## config.mk

```make
export PLATFORM = asap7
export DESIGN_NAME = motoro3_pwm_ramp_scheduler
export DESIGN_NICKNAME = d
export VERILOG_FILES = /design/src/rtl/motoro3_pwm_ramp_scheduler.sv
export SDC_FILE = /design/constraint.sdc
export NUM_CORES = 1
export LEC_CHECK = 0
export BUFFER_PORTS_ARGS = -buffer_cell BUFx2_ASAP7_75t_R
export CORE_UTILIZATION = 34
export CORNER = WC
export DETAILED_ROUTE_END_ITERATION = 8
export PLACE_DENSITY = 0.5
export SETUP_SLACK_MARGIN = 2.0
export SYNTH_ARGS = -nofsm -noshare
export SYNTH_HDL_FRONTEND = slang
export SYNTH_SLANG_ARGS = --single-unit
```

## constraint.sdc

```tcl
# times in ps, capacitances in fF
create_clock -name clk_i -period 4410 [get_ports clk_i]
set_input_delay 1102.5 -clock clk_i [delete_from_list [all_inputs] [get_ports clk_i]]
set_output_delay 1102.5 -clock clk_i [all_outputs]
set_load 10 [all_outputs]
```

## src/rtl/motoro3_pwm_ramp_scheduler.sv

```systemverilog
// Soft-start/stop scheduler stepping plLen toward a target every N PWM periods; optional MOTORO3_RAMP_MINLEN_EN adds a minimum non-zero pulse.
// All outputs registered: plLen moves 1 clk after a qualifying m3cntLast1 tick; no backpressure, commands are one-cycle pulses.
module motoro3_pwm_ramp_scheduler #(
  parameter int LEN_W = 16,
  parameter int DIV_W = 8
) (
  input  logic             clk_i,
  input  logic             rst_i,
  input  logic             start_i,
  input  logic             stop_i,
  input  logic [LEN_W-1:0] targetLen_i,
  input  logic [LEN_W-1:0] rampStep_i,
  input  logic [DIV_W-1:0] rampDiv_i,
`ifdef MOTORO3_RAMP_MINLEN_EN
  input  logic [LEN_W-1:0] minLen_i,
`endif
  input  logic             m3cntLast1_i,
  output logic [LEN_W-1:0] plLen_o,
  output logic             ramping_o,
  output logic             atTarget_o,
  output logic             done_o,
  output logic [1:0]       state_o
);

  typedef enum logic [1:0] {
    IDLE     = 2'd0,
    RAMP     = 2'd1,
    HOLD     = 2'd2,
    STOPPING = 2'd3
  } state_e;

  state_e           state_q, state_d;
  logic [LEN_W-1:0] plLen_q, plLen_d;
  logic [LEN_W-1:0] tgt_q, tgt_d;
  logic [DIV_W-1:0] divCnt_q, divCnt_d;
  logic             ramping_q, ramping_d;
  logic             atTarget_q, atTarget_d;
  logic             done_q, done_d;

  logic [DIV_W-1:0] divMax;
  logic [LEN_W:0]   stepSz;
  logic [LEN_W:0]   cur, tg, nxt;
  logic [LEN_W-1:0] newTgt;
  logic             active, update;

  always_comb begin
    divMax = (rampDiv_i == '0) ? DIV_W'(1) : rampDiv_i;
    stepSz = {1'b0, ((rampStep_i == '0) ? LEN_W'(1) : rampStep_i)};
    active = (state_q == RAMP) || (state_q == STOPPING);
    update = m3cntLast1_i && active && (divCnt_q == divMax - DIV_W'(1));
`ifdef MOTORO3_RAMP_MINLEN_EN
    newTgt = (targetLen_i < minLen_i) ? '0 : targetLen_i;
`else
    newTgt = targetLen_i;
`endif

    state_d  = state_q;
    tgt_d    = tgt_q;
    plLen_d  = plLen_q;
    divCnt_d = divCnt_q;
    done_d   = 1'b0;
    cur      = '0;
    tg       = '0;
    nxt      = '0;

    // Commands first; a simultaneous update then steps toward the new target.
    case (state_q)
      IDLE: begin
        if (start_i && !stop_i) begin
          tgt_d = newTgt;
          if (newTgt != '0) state_d = RAMP;
        end
      end
      RAMP, HOLD: begin
        if (stop_i) begin
          state_d = STOPPING;
          tgt_d   = '0;
        end else if (start_i) begin
          tgt_d = newTgt;
          if (state_q == HOLD && newTgt != tgt_q) state_d = RAMP;
        end
      end
      default: ;
    endcase

    if (m3cntLast1_i) begin
      if (update)      divCnt_d = '0;
      else if (active) divCnt_d = divCnt_q + DIV_W'(1);
      else             divCnt_d = '0;
    end

    if (update) begin
      cur = {1'b0, plLen_q};
      tg  = {1'b0, tgt_d};
      if (tg >= cur) nxt = (tg - cur <= stepSz) ? tg : cur + stepSz;
      else           nxt = (cur - tg <= stepSz) ? tg : cur - stepSz;
`ifdef MOTORO3_RAMP_MINLEN_EN
      // Values the drivers cannot pass snap up to minLen or down to zero.
      if (nxt != '0 && nxt < {1'b0, minLen_i}) begin
        if (tg > cur) nxt = (tg < {1'b0, minLen_i}) ? tg : {1'b0, minLen_i};
        else          nxt = '0;
      end
`endif
      plLen_d = nxt[LEN_W-1:0];
      if (nxt[LEN_W-1:0] == tgt_d) begin
        if (state_d == STOPPING) begin
          state_d = IDLE;
          done_d  = 1'b1;
        end else begin
          state_d = HOLD;
        end
      end
    end

    ramping_d  = (state_d == RAMP) || (state_d == STOPPING);
    atTarget_d = (state_d == HOLD);
  end

  always_ff @(posedge clk_i or posedge rst_i) begin
    if (rst_i) begin
      state_q    <= IDLE;
      plLen_q    <= '0;
      tgt_q      <= '0;
      divCnt_q   <= '0;
      ramping_q  <= 1'b0;
      atTarget_q <= 1'b0;
      done_q     <= 1'b0;
    end else begin
      state_q    <= state_d;
      plLen_q    <= plLen_d;
      tgt_q      <= tgt_d;
      divCnt_q   <= divCnt_d;
      ramping_q  <= ramping_d;
      atTarget_q <= atTarget_d;
      done_q     <= done_d;
    end
  end

  assign plLen_o    = plLen_q;
  assign ramping_o  = ramping_q;
  assign atTarget_o = atTarget_q;
  assign done_o     = done_q;
  assign state_o    = state_q;

endmodule

```

# --- Yosys cells after proc, flatten, opt, wreduce, memory -nomap -nowiden ---
# Cells that the tools add are included.
classes:
  reduce_logical: 12
  order_cmp: 3
  eq_ne: 10
  add_sub_neg: 6
  mux: 24
ops:
  columns: ["cell", "n"]
  rows:
  - ["$mux W16", 8]
  - ["$le A17 B16 Y1", 2]
  - ["$sub A16 B16 Y17", 2]
  - ["$pmux W16 S2", 1]
  - ["$mux W8", 3]
  - ["$add A16 B16 Y16", 1]
  - ["$eq A16 B16 Y1", 1]
  - ["$ge A16 B16 Y1", 1]
  - ["$logic_not A16 Y1", 1]
  - ["$mux W2", 8]
  - ["$ne A16 B16 Y1", 1]
  - ["$reduce_bool A16 Y1", 1]
  - ["$sub A16 B16 Y16", 1]
  - ["$eq A2 B2 Y1 const B", 5]
  - ["$add A8 B1 Y8 const B", 1]
  - ["$eq A8 B8 Y1", 1]
  - ["$logic_not A8 Y1", 1]
  - ["$sub A8 B1 Y8 const B", 1]
  - ["$eq A2 B1 Y1 const B", 2]
  - ["$logic_and A1 B1 Y1", 4]
  - ["$pmux W2 S2", 1]
  - ["$mux W1", 3]
  - ["$logic_not A2 Y1", 1]
  - ["$logic_or A1 B1 Y1", 2]
  - ["2 further kinds", 2]
word_totals:
  elab_cells: 62
  regBits: 45
  inputBits: 45
  output_inout_bits: 21

# --- Logic depth before layout (Yosys ltp) ---
# Gate-level depths: netlist of the first run.
logic_depth:
  depth_word: 14
  ltp_mapped: 26
  mapped_depth_nobuf: 25

# --- Worst setup path after synthesis of the first run ---
# Ideal clock, no wire load.
synth_path:
  path_type: "input to register"
  from: "input start_i"
  to: "register state_q[1], in the netlist state_o[1]"
  arrival_ps: 2190.8
  t_required_ps: 4373.1
  setup_slack_ps: 2182.4
  setup_ps: 36.9
  cell_stages: 24
  path_cell_list: "BUFx6f BUFx4f NOR2x1 OA21x2 AOI221x1 INVx2 AO22x2 OA21x2 OA211x2 OR2x2 AO21x1 FAx1 AND2x2 OR3x1 INVx1 AO221x1 AOI211x1 AOI211x1 OR2x2 AND4x1 XNOR2x2 AND4x1 AND4x2 XNOR2x1"
synth_between:
  elab_chain_cells: 11
  elab_cells_between_ends: 23
  classes_between: "add/sub (2); order compare (3); eq/ne (2); mux (15); reduce/logical (1)"
synth_rtl:
  columns: ["item", "line", "text"]
  rows:
  - ["start: declaration", "9", "input logic start_i,"]
  - ["$mux W16 or $logic_and A1 B1 Y1 (tied branches)", "78, 69", null]
  - ["$mux W16, on equally long branches", "75, 69", null]
  - ["$pmux W16 S2 (*)", "67", "case (state_q)"]
  - ["via tgt_d[8]", "34", "logic [LEN_W-1:0] tgt_q, tgt_d;"]
  - ["$sub A16 B16 Y17, on equally long branches", "96, 95", null]
  - ["$le A17 B16 Y1, on equally long branches", "96, 95", null]
  - ["$mux W16, on equally long branches", "96, 95", null]
  - ["$mux W16", "95", "if (tg >= cur) nxt = (tg - cur <= stepSz) ? tg : cur + stepSz;"]
  - ["$mux W16", "92", "if (update) begin"]
  - ["$eq A16 B16 Y1 (*)", "105", "if (nxt[LEN_W-1:0] == tgt_d) begin"]
  - ["$mux W2 (*)", "105", null]
  - ["$mux W2 (*)", "92", null]
  - ["via state_d[1]", "32", "state_e state_q, state_d;"]
  - ["end signal: assignment", "129", "state_q <= state_d;"]
  - ["end: declaration", "32", null]
# The timed path passes the listed nets; every way through them passes the cells marked *. The select of a mux whose other input is x is not followed.
# A chain may end at the register's enable or synchronous reset.

# --- Worst setup path after layout of the first run ---
layout_path:
  from: "input start_i"
  to: "register state_q[1], in the netlist state_o[1]"
layout_between:
  elab_chain_cells: 11
  elab_cells_between_ends: 23
  classes_between: "add/sub (2); order compare (3); eq/ne (2); mux (15); reduce/logical (1)"
layout_rtl:
  columns: ["item", "line"]
  rows:
  - ["$mux W16 or $logic_and A1 B1 Y1 (tied branches)", "78, 69"]
  - ["$mux W16, on equally long branches", "75, 69"]
  - ["$pmux W16 S2", "67"]
  - ["$sub A16 B16 Y17, on equally long branches", "96, 95"]
  - ["$le A17 B16 Y1, on equally long branches", "96, 95"]
  - ["$mux W16, on equally long branches", "96, 95"]
  - ["$mux W16", "95"]
  - ["$mux W16", "92"]
  - ["$eq A16 B16 Y1", "105"]
  - ["$mux W2", "105"]
  - ["$mux W2 (*)", "92"]
  - ["via state_d[1]", "32"]
# Marks and branches as above.

==> flow_summary.json, run 1 <==
{
  "layout_min_cycle_time_ps": 2487,
  "worstHoldPathType": "register to register",
  "crit_start": "start_i",
  "hold_viol": 0,
  "worst-setup-path-type": "input pin to register",
  "layout-drive-gt1-share": 0.4188,
  "ant_nets": 0,
  "ios": 66,
  "min_path_cells": 1,
  "maxSlewViolCount": 0,
  "wl_m2_um": 1664,
  "whs_ps": 109.1,
  "cts.htree.levels": 2,
  "ys_async_sr_fraction": 1.000,
  "outcome": "completed",
  "final.period_utilization": 0.5640,
  "cp_num_buf_inv": 5,
  "startpoint_type": "input pin",
  "fp-row-count": 72,
  "max_freq_ghz": 0.4021,
  "crit_top_cell": "BUFx2",
  "wl_um": 4045,
  "pwr_density_cell_nw_per_um2": 1709,
  "place_congestion": 0.6202,
  "netlist_area_um2": 130.2,
  "critPathCaptureType": "register",
  "fillers": 1928,
  "drv_cap": 0,
  "syn-mean-instance-area_um2": 0.1209,
  "wl_m3_um": 1988,
  "die_x_um": 21.57,
  "start_util": 0.3436,
  "overflow": 0,
  "cts_tree": "done",
  "die_h_um": 21.57,
  "tns_ps": 0,
  "cts.sinks": 44,
  "dieArea_um2": 465.2,
  "drtIter0Drc": 355,
  "synth_top_area_frac": 0.1281,
  "drtPass1Iterations": 4,
  "synthFlopType": "DFFASRHQNx1",
  "relSlewSlack": 0.1565,
  "cts-resized-gates": 0,
  "synth_warnings": 1,
  "worstMarginPinSlew_ps": 269.9,
  "r2r_start": "state_o[1]",
  "vias": 11066,
  "cts_hold_buf": 0,
  "grt_pass1_wl_um": 5763,
  "cp_slowest_cell": "BUFx2",
  "wl_m4_um": 279,
  "yosys_register_bits": 44,
  "yosysTopAreaCell": "DFFASRHQNx1",
  "setup_violations": 0,
  "rsz0062_at_grt": "false",
  "drc_errors": 0,
  "min_to": "divCnt_q[0]",
  "r2r_cells": 24,
  "diodes": 0,
  "wl_per_cell_um": 3.183,
  "ir_drop_mv": 0.6738,
  "vias_per_cell": 8.707,
  "syn2layout_area_growth_pct": 4.770,
  "clk_latency_ps": 91,
  "worstPathRequired_ps": 4468,
  "netlist_instances": 1077,
  "clockBufferDepth": 2,
  "arrival_ps": 2545,
  "leakage_uw": 1.499,
  "worstHoldStart": "divCnt_q[0]",
  "netlist_top_cells_area": "DFFASRHQNx1 (13%), XNOR2x2 (13%), NAND2x1 (4.8%), AND2x2 (4.4%), AO21x1 (3.9%)",
  "grt_pass1_vias": 9420,
  "critPathTopFamily": "simple AND/OR/NAND/NOR gates",
  "hpwl_um": 3222,
  "core-area_um2": 379.0,
  "ys_types": 52,
  "post-cts-setup-buffer-count": 0,
  "skew_ps": 8.194,
  "portBuffers": 65,
  "root_buffer": "BUFx4",
  "grtUsageTotal": 0.1022,
  "r2r_slack_ps": 2797,
  "r2r_end": "state_o[1]",
  "cpPeakStageDelay_ps": 120,
  "clk_pin_slew_ps": 38,
  "crit_fanout": 37,
  "numCtsBuffers": 5,
  "grt_start_max_net_pins": 40,
  "layout.nets": 1180,
  "worstPathCellList": "BUFx2 > OAI22x1 > AND2x2 > OR4x1 > OA21x2 > OA21x2 > OA211x2 > OR2x2 > AO21x1 > FAx1 > BUFx2 > INVx1 > BUFx2 > OAI21x1 > NOR3x1 > AND4x1 > AOI211x1 > BUFx2 > OR2x2 > AND4x1 > XNOR2x2 > AND4x1 > AND4x2 > XNOR2x1",
  "synth-seq-area-share": 0.1281
}
[state kept, by name, indices dropped and copies added, names as in the netlist]
| register | count |
|---|---|
| done_o | 1 |
| plLen_o | 16 |
| tgt_q | 16 |
| state_o | 2 |
| divCnt_q | 8 |
| atTarget_o | 1 |
[cells by family (layout without fill, tap and decap cells)]
kind of cell	after synthesis	count (layout)	share of synthesized area
adder cells (fa/ha/maj)	45	45	0.04983
AO/OA/AOI/OAI	307	307	0.3018
XOR/XNOR	129	129	0.1593
flip-flops	44	44	0.1281
AND/OR/NAND/NOR	384	384	0.2815
other	1	44	0.0003359
buffers and inverters	167	174	0.07916
[cell usage after synthesis, types with 2 or more instances]
| master | instances |
|---|---|
| XNOR2x2 | 104 |
| INVx1 | 86 |
| NAND2x1 | 71 |
| AND2x2 | 65 |
| AO21x1 | 58 |
| BUFx2 | 57 |
| OR3x1 | 46 |
| OA21x2 | 45 |
| DFFASRHQNx1 | 44 |
| AND4x1 | 42 |
| OR4x1 | 39 |
| MAJx2 | 37 |
| OA211x2 | 37 |
| AND3x1 | 35 |
| NOR2x1 | 28 |
| OAI21x1 | 26 |
| OR2x2 | 21 |
| XOR2x2 | 21 |
| AO221x1 | 20 |
| AO32x1 | 16 |
| AOI21x1 | 14 |
| NOR3x1 | 14 |
| AO22x1 | 13 |
| AOI211x1 | 13 |
| OR5x1 | 13 |
| BUFx3 | 11 |
| AO33x2 | 10 |
| AO211x2 | 8 |
| AO31x2 | 8 |
| FAx1 | 8 |
| OA31x2 | 8 |
| BUFx6f | 6 |
| OA22x2 | 6 |
| AOI221x1 | 5 |
| AOI22x1 | 5 |
| OAI22x1 | 5 |
| INVx2 | 4 |
| NAND3x1 | 4 |
| OA33x2 | 4 |
| XNOR2x1 | 4 |
| AND5x1 | 3 |
| BUFx4f | 2 |
| OA222x2 | 2 |
[power by group]
| group | switching, uW | internal [uW] | total, uW |
|---|---|---|---|
| Sequential | 6.26 | 12.1 | 18.4 |
| Combinational | 106 | 101 | 209 |
| Clock | 3.50 | 2.45 | 5.96 |
| Total | 116 | 116 | 233 |
[cell usage in the layout (no fill, tap or decap), types with 10 or more instances in the layout]
cell type,netlist,final
XNOR2x2,104,104
AO22x1,13,13
MAJx2,37,37
AO32x1,16,16
AND3x1,35,35
OR3x1,46,46
OR2x2,21,21
BUFx2,57,76
OR5x1,13,13
OAI21x1,26,26
INVx1,86,85
XOR2x2,21,21
AOI21x1,14,14
OR4x1,39,39
AND4x1,42,42
DFFASRHQNx1,44,44
AOI211x1,13,13
NOR3x1,14,14
TIEHIx1,1,44
NOR2x1,28,28
AND2x2,65,65
AO21x1,58,58
AO33x2,10,10
NAND2x1,71,71
OA211x2,37,37
OA21x2,45,45
AO221x1,20,20
[stage by stage]
| step | std cells | total power [uW] | cell area, um^2 | worst slack (ps) | utilization |
|---|---|---|---|---|---|
| floorplan | 1120 | 202.2 | 132.1 | 2182 | - |
| global placement | 1264 | 226.1 | 135.6 | 1845 | 0.3579 |
| detailed placement | 1264 | 225.5 | 135.6 | 1847 | 0.3579 |
| CTS | 1271 | 232.2 | 136.4 | 1942 | 0.3600 |
| global route | 1271 | 241.2 | 136.4 | 1888 | 0.3600 |
| finish | 1271 | 233.1 | 136.4 | 1923 | 0.3600 |
[how the worst max path moves through the flow]
stage | endpoint | cells past startpoint
2_1_floorplan | state_o[1] | 24
3_3_place_gp | state_o[1] | 24
3_5_place_dp | state_o[1] | 24
4_1_cts | state_o[1] | 24
5_1_grt | state_o[1] | 24
6_report | state_o[1] | 24
[per-layer routing]
layer / share of wire / global-route usage
M5: 0.028 / 0.02234
M3: 0.49 / 0.2094
M4: 0.069 / 0.01437
M6: 0 / 0
M7: 0 / 0
M2: 0.41 / 0.2485
[cell type report]
class	instances	area (um^2)	share of cell area
multi-input combinational	865	103.2	0.7563
tap	144	4.199	0.03078
inverter	91	4.097	0.03003
timing repair buffer	76	5.540	0.04061
clock inverter	1	0.08748	0.0006412
sequential	44	16.68	0.1223
clock buffer	6	0.7144	0.005237
tie	44	1.925	0.01411
No activity file was read; power rests on OpenSTA's default activity.
==> inputs of run 2 (changes only) <==
Settings changed: ABC_AREA set to 1.
Clock period 4410 ps to 2320 ps, I/O delays scaled along.
==> flow_summary.json, run 2 <==
{
  "endpoint": "state_o[1]",
  "drtIter0Drc": 184,
  "layout-drive-gt1-share": 0.2025,
  "vias_per_cell": 7.503,
  "drv_cap": 0,
  "synth_warnings": 1,
  "clk_pin_slew_ps": 30,
  "synthAdderAreaFrac": 0.01737,
  "ys_async_sr_fraction": 1.000,
  "core-area_um2": 493.8,
  "cp_slowest_cell": "FAx1",
  "clk_latency_ps": 75,
  "yosys_register_bits": 44,
  "fillers": 2618,
  "wl_m4_um": 324,
  "syn2layout_area_growth_pct": 3.492,
  "wl_m2_um": 1992,
  "cts_tree": "done",
  "final_core_util": 0.3553,
  "cts.htree.levels": 2,
  "synth_compound_area_frac": 0.3070,
  "diodes": 0,
  "start_util": 0.3433,
  "r2r_end": "atTarget_o",
  "netlist_area_um2": 169.5,
  "outcome": "completed",
  "syn-mean-instance-area_um2": 0.1087,
  "startpoint_type": "input pin",
  "relSlewSlack": 0.2873,
  "r2r_start": "state_o[0]",
  "final_common_cell": "INVx1",
  "netlist_top_cells_area": "OAI21x1 (12%), AOI21x1 (12%), NAND2x1 (11%), NOR2x1 (10%), DFFASRHQNx1 (9.8%)",
  "grt_pass1_wl_um": 6951,
  "seq_area_um2": 16.68,
  "synth_most_common_cell": "INVx1",
  "cts.sinks": 44,
  "worstPathRequired_ps": 2387,
  "cts-resized-gates": 0,
  "multi_input_area_um2": 134.4,
  "grt_pass1_vias": 11849,
  "r2r_cells": 31,
  "dieArea_um2": 591.9,
  "overflow": 0,
  "cpPeakStageDelay_ps": 137,
  "yosysTopAreaCell": "OAI21x1",
  "worst_slack_ps": 314.3,
  "fp-row-count": 82,
  "ios": 66,
  "netlist_instances": 1560,
  "wl_um": 4774,
  "drc_errors": 0,
  "yosys.area_share.simple": 0.3883,
  "crit_start": "stop_i",
  "hpwl_um": 4122,
  "synth_top_area_frac": 0.1204,
  "r2r_slack_ps": 787,
  "layout_min_cycle_time_ps": 2006,
  "synthTopCellsByCount": "INVx1 (226), NAND2x1 (208), NOR2x1 (199)",
  "max_freq_ghz": 0.4986,
  "die_x_um": 24.33,
  "hold_viol": 0,
  "synth-seq-area-share": 0.09840,
  "clockBufferDepth": 2,
  "synth_comb_area_leader": "simple AND/OR/NAND/NOR gates",
  "crit_fanout": 21,
  "critPathCaptureType": "register",
  "wl_per_cell_um": 2.676,
  "numCtsBuffers": 5,
  "worstHoldPathType": "register to register",
  "grtUsageTotal": 0.09670,
  "rsz0062_at_grt": "false",
  "crit_top_cell": "NOR2x1",
  "post-cts-setup-buffer-count": 0,
  "ant_nets": 0,
  "worstMarginPinSlew_ps": 228.1,
  "synthFlopType": "DFFASRHQNx1",
  "setup_violations": 0,
  "portBuffers": 65,
  "tns_ps": 0,
  "maxSlewViolCount": 0,
  "preCtsSetupSlack_ps": 254.6,
  "cts_hold_buf": 0,
  "synth_xor_area_frac": 0.08051,
  "skew_ps": 4.976,
  "ys_types": 47,
  "root_buffer": "BUFx8",
  "grt_start_max_net_pins": 30,
  "final.period_utilization": 0.8645,
  "final_cell_mix": "INVx1 (225), NAND2x1 (208), NOR2x1 (199), OAI21x1 (175), AOI21x1 (174)",
  "die_h_um": 24.33,
  "arrival_ps": 2073,
  "vias": 13385,
  "wl_m3_um": 2369,
  "layout.nets": 1672,
  "drtPass1Iterations": 4,
  "place_congestion": 0.6151,
  "worst-setup-path-type": "input pin to register"
}
==> run 2: changes by cell type after synthesis, moves of 41 or more <==
| cell | before | now |
|---|---|---|
| NAND3x1 | 4 | 54 |
| NAND2x1 | 71 | 208 |
| OAI21x1 | 26 | 175 |
| XNOR2x2 | 104 | 22 |
| INVx1 | 86 | 226 |
| AOI21x1 | 14 | 174 |
| XOR2x2 | 21 | 62 |
| NOR2x1 | 28 | 199 |
==> run 2: per-stage QoR <==
| step | instances | cell area [um^2] | hold slack, ps |
|---|---|---|---|
| 2_1_floorplan | 1603 | 171.4 | 103.3 |
| 3_3_place_gp | 1776 | 174.3 | 109.9 |
| 3_5_place_dp | 1776 | 174.3 | 110.3 |
| 4_1_cts | 1784 | 175.4 | 110.3 |
| 5_1_grt | 1784 | 175.4 | 112.8 |
| 6_report | 1784 | 175.4 | 109.5 |
==> run 2: layer usage <==
metal  part of all wire  track usage  vias to the layer above
M7                    0            0                        -
M4                0.068      0.01523                       82
M6                    0            0                        0
M3                 0.50       0.2022                      648
M1                    -            -                     5079
M2                 0.42       0.2337                     7576
M5                0.018      0.01508                        0
==> run 2: cell families (layout without fill, tap and decap cells) <==
| kind of cell | Yosys count | in the layout |
|---|---|---|
| and+or+nand+nor | 648 | 648 |
| AOI/OAI and AO/OA | 457 | 457 |
| buffers and inverters | 307 | 324 |
| xor gates and xnor gates | 85 | 85 |
| DFF | 44 | 44 |
| adders and majority gates | 18 | 18 |
| other | 1 | 44 |
==> run 2: worst min-delay path by stage <==
| stage | start | end | slack [ps] | cells after the start |
|---|---|---|---|---|
| after floorplan | divCnt_q[0] | divCnt_q[0] | 103 | 1 |
| after global placement | divCnt_q[0] | divCnt_q[0] | 110 | 1 |
| after detailed placement | divCnt_q[0] | divCnt_q[0] | 110 | 1 |
| after CTS | divCnt_q[0] | divCnt_q[0] | 110 | 1 |
| after global routing | divCnt_q[0] | divCnt_q[0] | 113 | 1 |
| final | divCnt_q[0] | divCnt_q[0] | 109 | 1 |
==> run 2: layout make-up <==
type / count / area share
well taps: 164 / 0.02726
inverters: 240 / 0.06167
tie cells: 44 / 0.01097
repair buffers: 76 / 0.03208
clock inverters: 3 / 0.001579
multi-input cells: 1208 / 0.7664
flip-flops and latches: 44 / 0.09508
clock buffers: 5 / 0.004987
==> run 2: worst max-delay path, delay by kind of cell <==
kind | cells | cell delay [ps]
compound gates | 6 | 255
fa+ha+maj | 1 | 137
simple gates | 17 | 615
xor+xnor | 2 | 122
buf+inv | 6 | 330
Power of run 2 is not shown: default switching activity piles up to over one toggle a cycle in this logic, so the estimate is an artifact.
==> inputs of run 3 (changes only) <==
Settings changed: REMOVE_ABC_BUFFERS set to 1, TNS_END_PERCENT set to 1.
==> flow_summary.json, run 3 (synthesized netlist as in run 2, its figures left out) <==
{
  "core-area_um2": 493.8,
  "dp_cells": 1775,
  "cts.sinks": 44,
  "arrival_ps": 2034,
  "drc_errors": 0,
  "vias_per_cell": 7.467,
  "drv_cap": 0,
  "worstHoldPathType": "register to register",
  "clk_pin_slew_ps": 27,
  "final_cell_mix": "INVx1 (225), NAND2x1 (208), NOR2x1 (199), OAI21x1 (175), AOI21x1 (174)",
  "post-cts-setup-buffer-count": 0,
  "layout_min_cycle_time_ps": 1990,
  "relSlewSlack": 0.2779,
  "vias": 13314,
  "wl_um": 4672,
  "multi_input_area_um2": 134.4,
  "overflow": 0,
  "worstPathRequired_ps": 2364,
  "root_buffer": "BUFx8",
  "diodes": 0,
  "cpPeakStageDelay_ps": 108,
  "grt_pass1_vias": 11662,
  "cts.htree.levels": 2,
  "maxSlewViolCount": 0,
  "fin_cells": 1783,
  "clk_latency_ps": 76,
  "path_depth": 32,
  "die_x_um": 24.33,
  "crit_fanout": 21,
  "min_path_cells": 1,
  "cts-resized-gates": 0,
  "die_h_um": 24.33,
  "cp_slowest_cell": "FAx1",
  "outcome": "completed",
  "r2r_cells": 31,
  "numCtsBuffers": 5,
  "grt_start_max_net_pins": 30,
  "grt_pass1_wl_um": 6877,
  "critPathCaptureType": "register",
  "startpoint_type": "input pin",
  "wl_per_cell_um": 2.620,
  "ant_nets": 0,
  "dieArea_um2": 591.9,
  "clockBufferDepth": 2,
  "drtIter0Drc": 224,
  "grtUsageTotal": 0.09494,
  "critPathTopFamily": "simple AND/OR/NAND/NOR gates",
  "rsz0062_at_grt": "false",
  "start_util": 0.3433,
  "max_freq_ghz": 0.5025,
  "final_core_util": 0.3551,
  "seq_area_um2": 16.68,
  "ios": 66,
  "layout.nets": 1671,
  "setup_violations": 0,
  "drtPass1Iterations": 3,
  "place_congestion": 0.6070,
  "final_common_cell": "INVx1",
  "cts_hold_buf": 0,
  "hpwl_um": 4010,
  "final.period_utilization": 0.8577,
  "cp_num_buf_inv": 6,
  "cts_tree": "done",
  "layout-drive-gt1-share": 0.2020,
  "fillers": 2586,
  "crit_top_cell": "NOR2x1",
  "fp-row-count": 82,
  "worstMarginPinSlew_ps": 231.1,
  "skew_ps": 5.830,
  "hold_viol": 0,
  "portBuffers": 65,
  "syn2layout_area_growth_pct": 3.449,
  "worst-setup-path-type": "input pin to register"
}
[run 3: cell types whose count changed in the layout (fill, tap and decap cells not counted)]
cell   change
INVx4      +1
BUFx2      -1
INVx6      +1
INVx5      -2
[run 3: area by class of cell]
| cell class | instances | share of cell area |
|---|---|---|
| sequential | 44 | 0.09512 |
| timing repair buffer | 75 | 0.03168 |
| inverter | 240 | 0.06169 |
| tap | 164 | 0.02727 |
| multi-input combinational | 1208 | 0.7667 |
| tie | 44 | 0.01098 |
| clock inverter | 3 | 0.001580 |
| clock buffer | 5 | 0.004989 |
[run 3: path summary, 6_finish.rpt]
check	start	slack, ps	endpoint
worst max-delay path	stop_i	330	state_o[1]
worst min-delay path	divCnt_q[0]	108	divCnt_q[0]
worst max register to register	state_o[0]	799	state_o[1]
worst min register to register	divCnt_q[0]	108	divCnt_q[0]
max in group asynchronous	rst_i	1604	tgt_q[4]
min in group asynchronous	rst_i	539	plLen_o[12]
[run 3: through the flow]
| step | setup TNS [ps] | instance area, um^2 | hold WS (ps) | setup slack (ps) |
|---|---|---|---|---|
| finish | 0 | 175.4 | 108.0 | 330.1 |
| detailed placement | 0 | 174.2 | 109.2 | 248.7 |
| global route | 0 | 175.4 | 112.7 | 264.3 |
| floorplan | -2770 | 163.9 | 103.3 | -247.7 |
| global placement | 0 | 174.2 | 108.1 | 269.1 |
| CTS | 0 | 175.4 | 109.0 | 332.8 |
[run 3: worst register-to-register path: cells and delay by family, from the launching register on]
family / cells / stage delay [ps]
adders and majority gates: 1 / 110
and+or+nand+nor: 18 / 669
DFF: 1 / 145
buffers and inverters: 5 / 278
AOI/OAI and AO/OA: 7 / 294
[run 3: metal layers]
metal | vias up | GRT usage | wire length (um)
M1 | 5077 | - | -
M2 | 7659 | 0.2238 | 1920
M3 | 513 | 0.2068 | 2430
M4 | 65 | 0.01464 | 261
M5 | 0 | 0.01042 | 60
M6 | 0 | 0 | 0
M7 | - | 0 | 0
Power of run 3 is left out for the same reason.
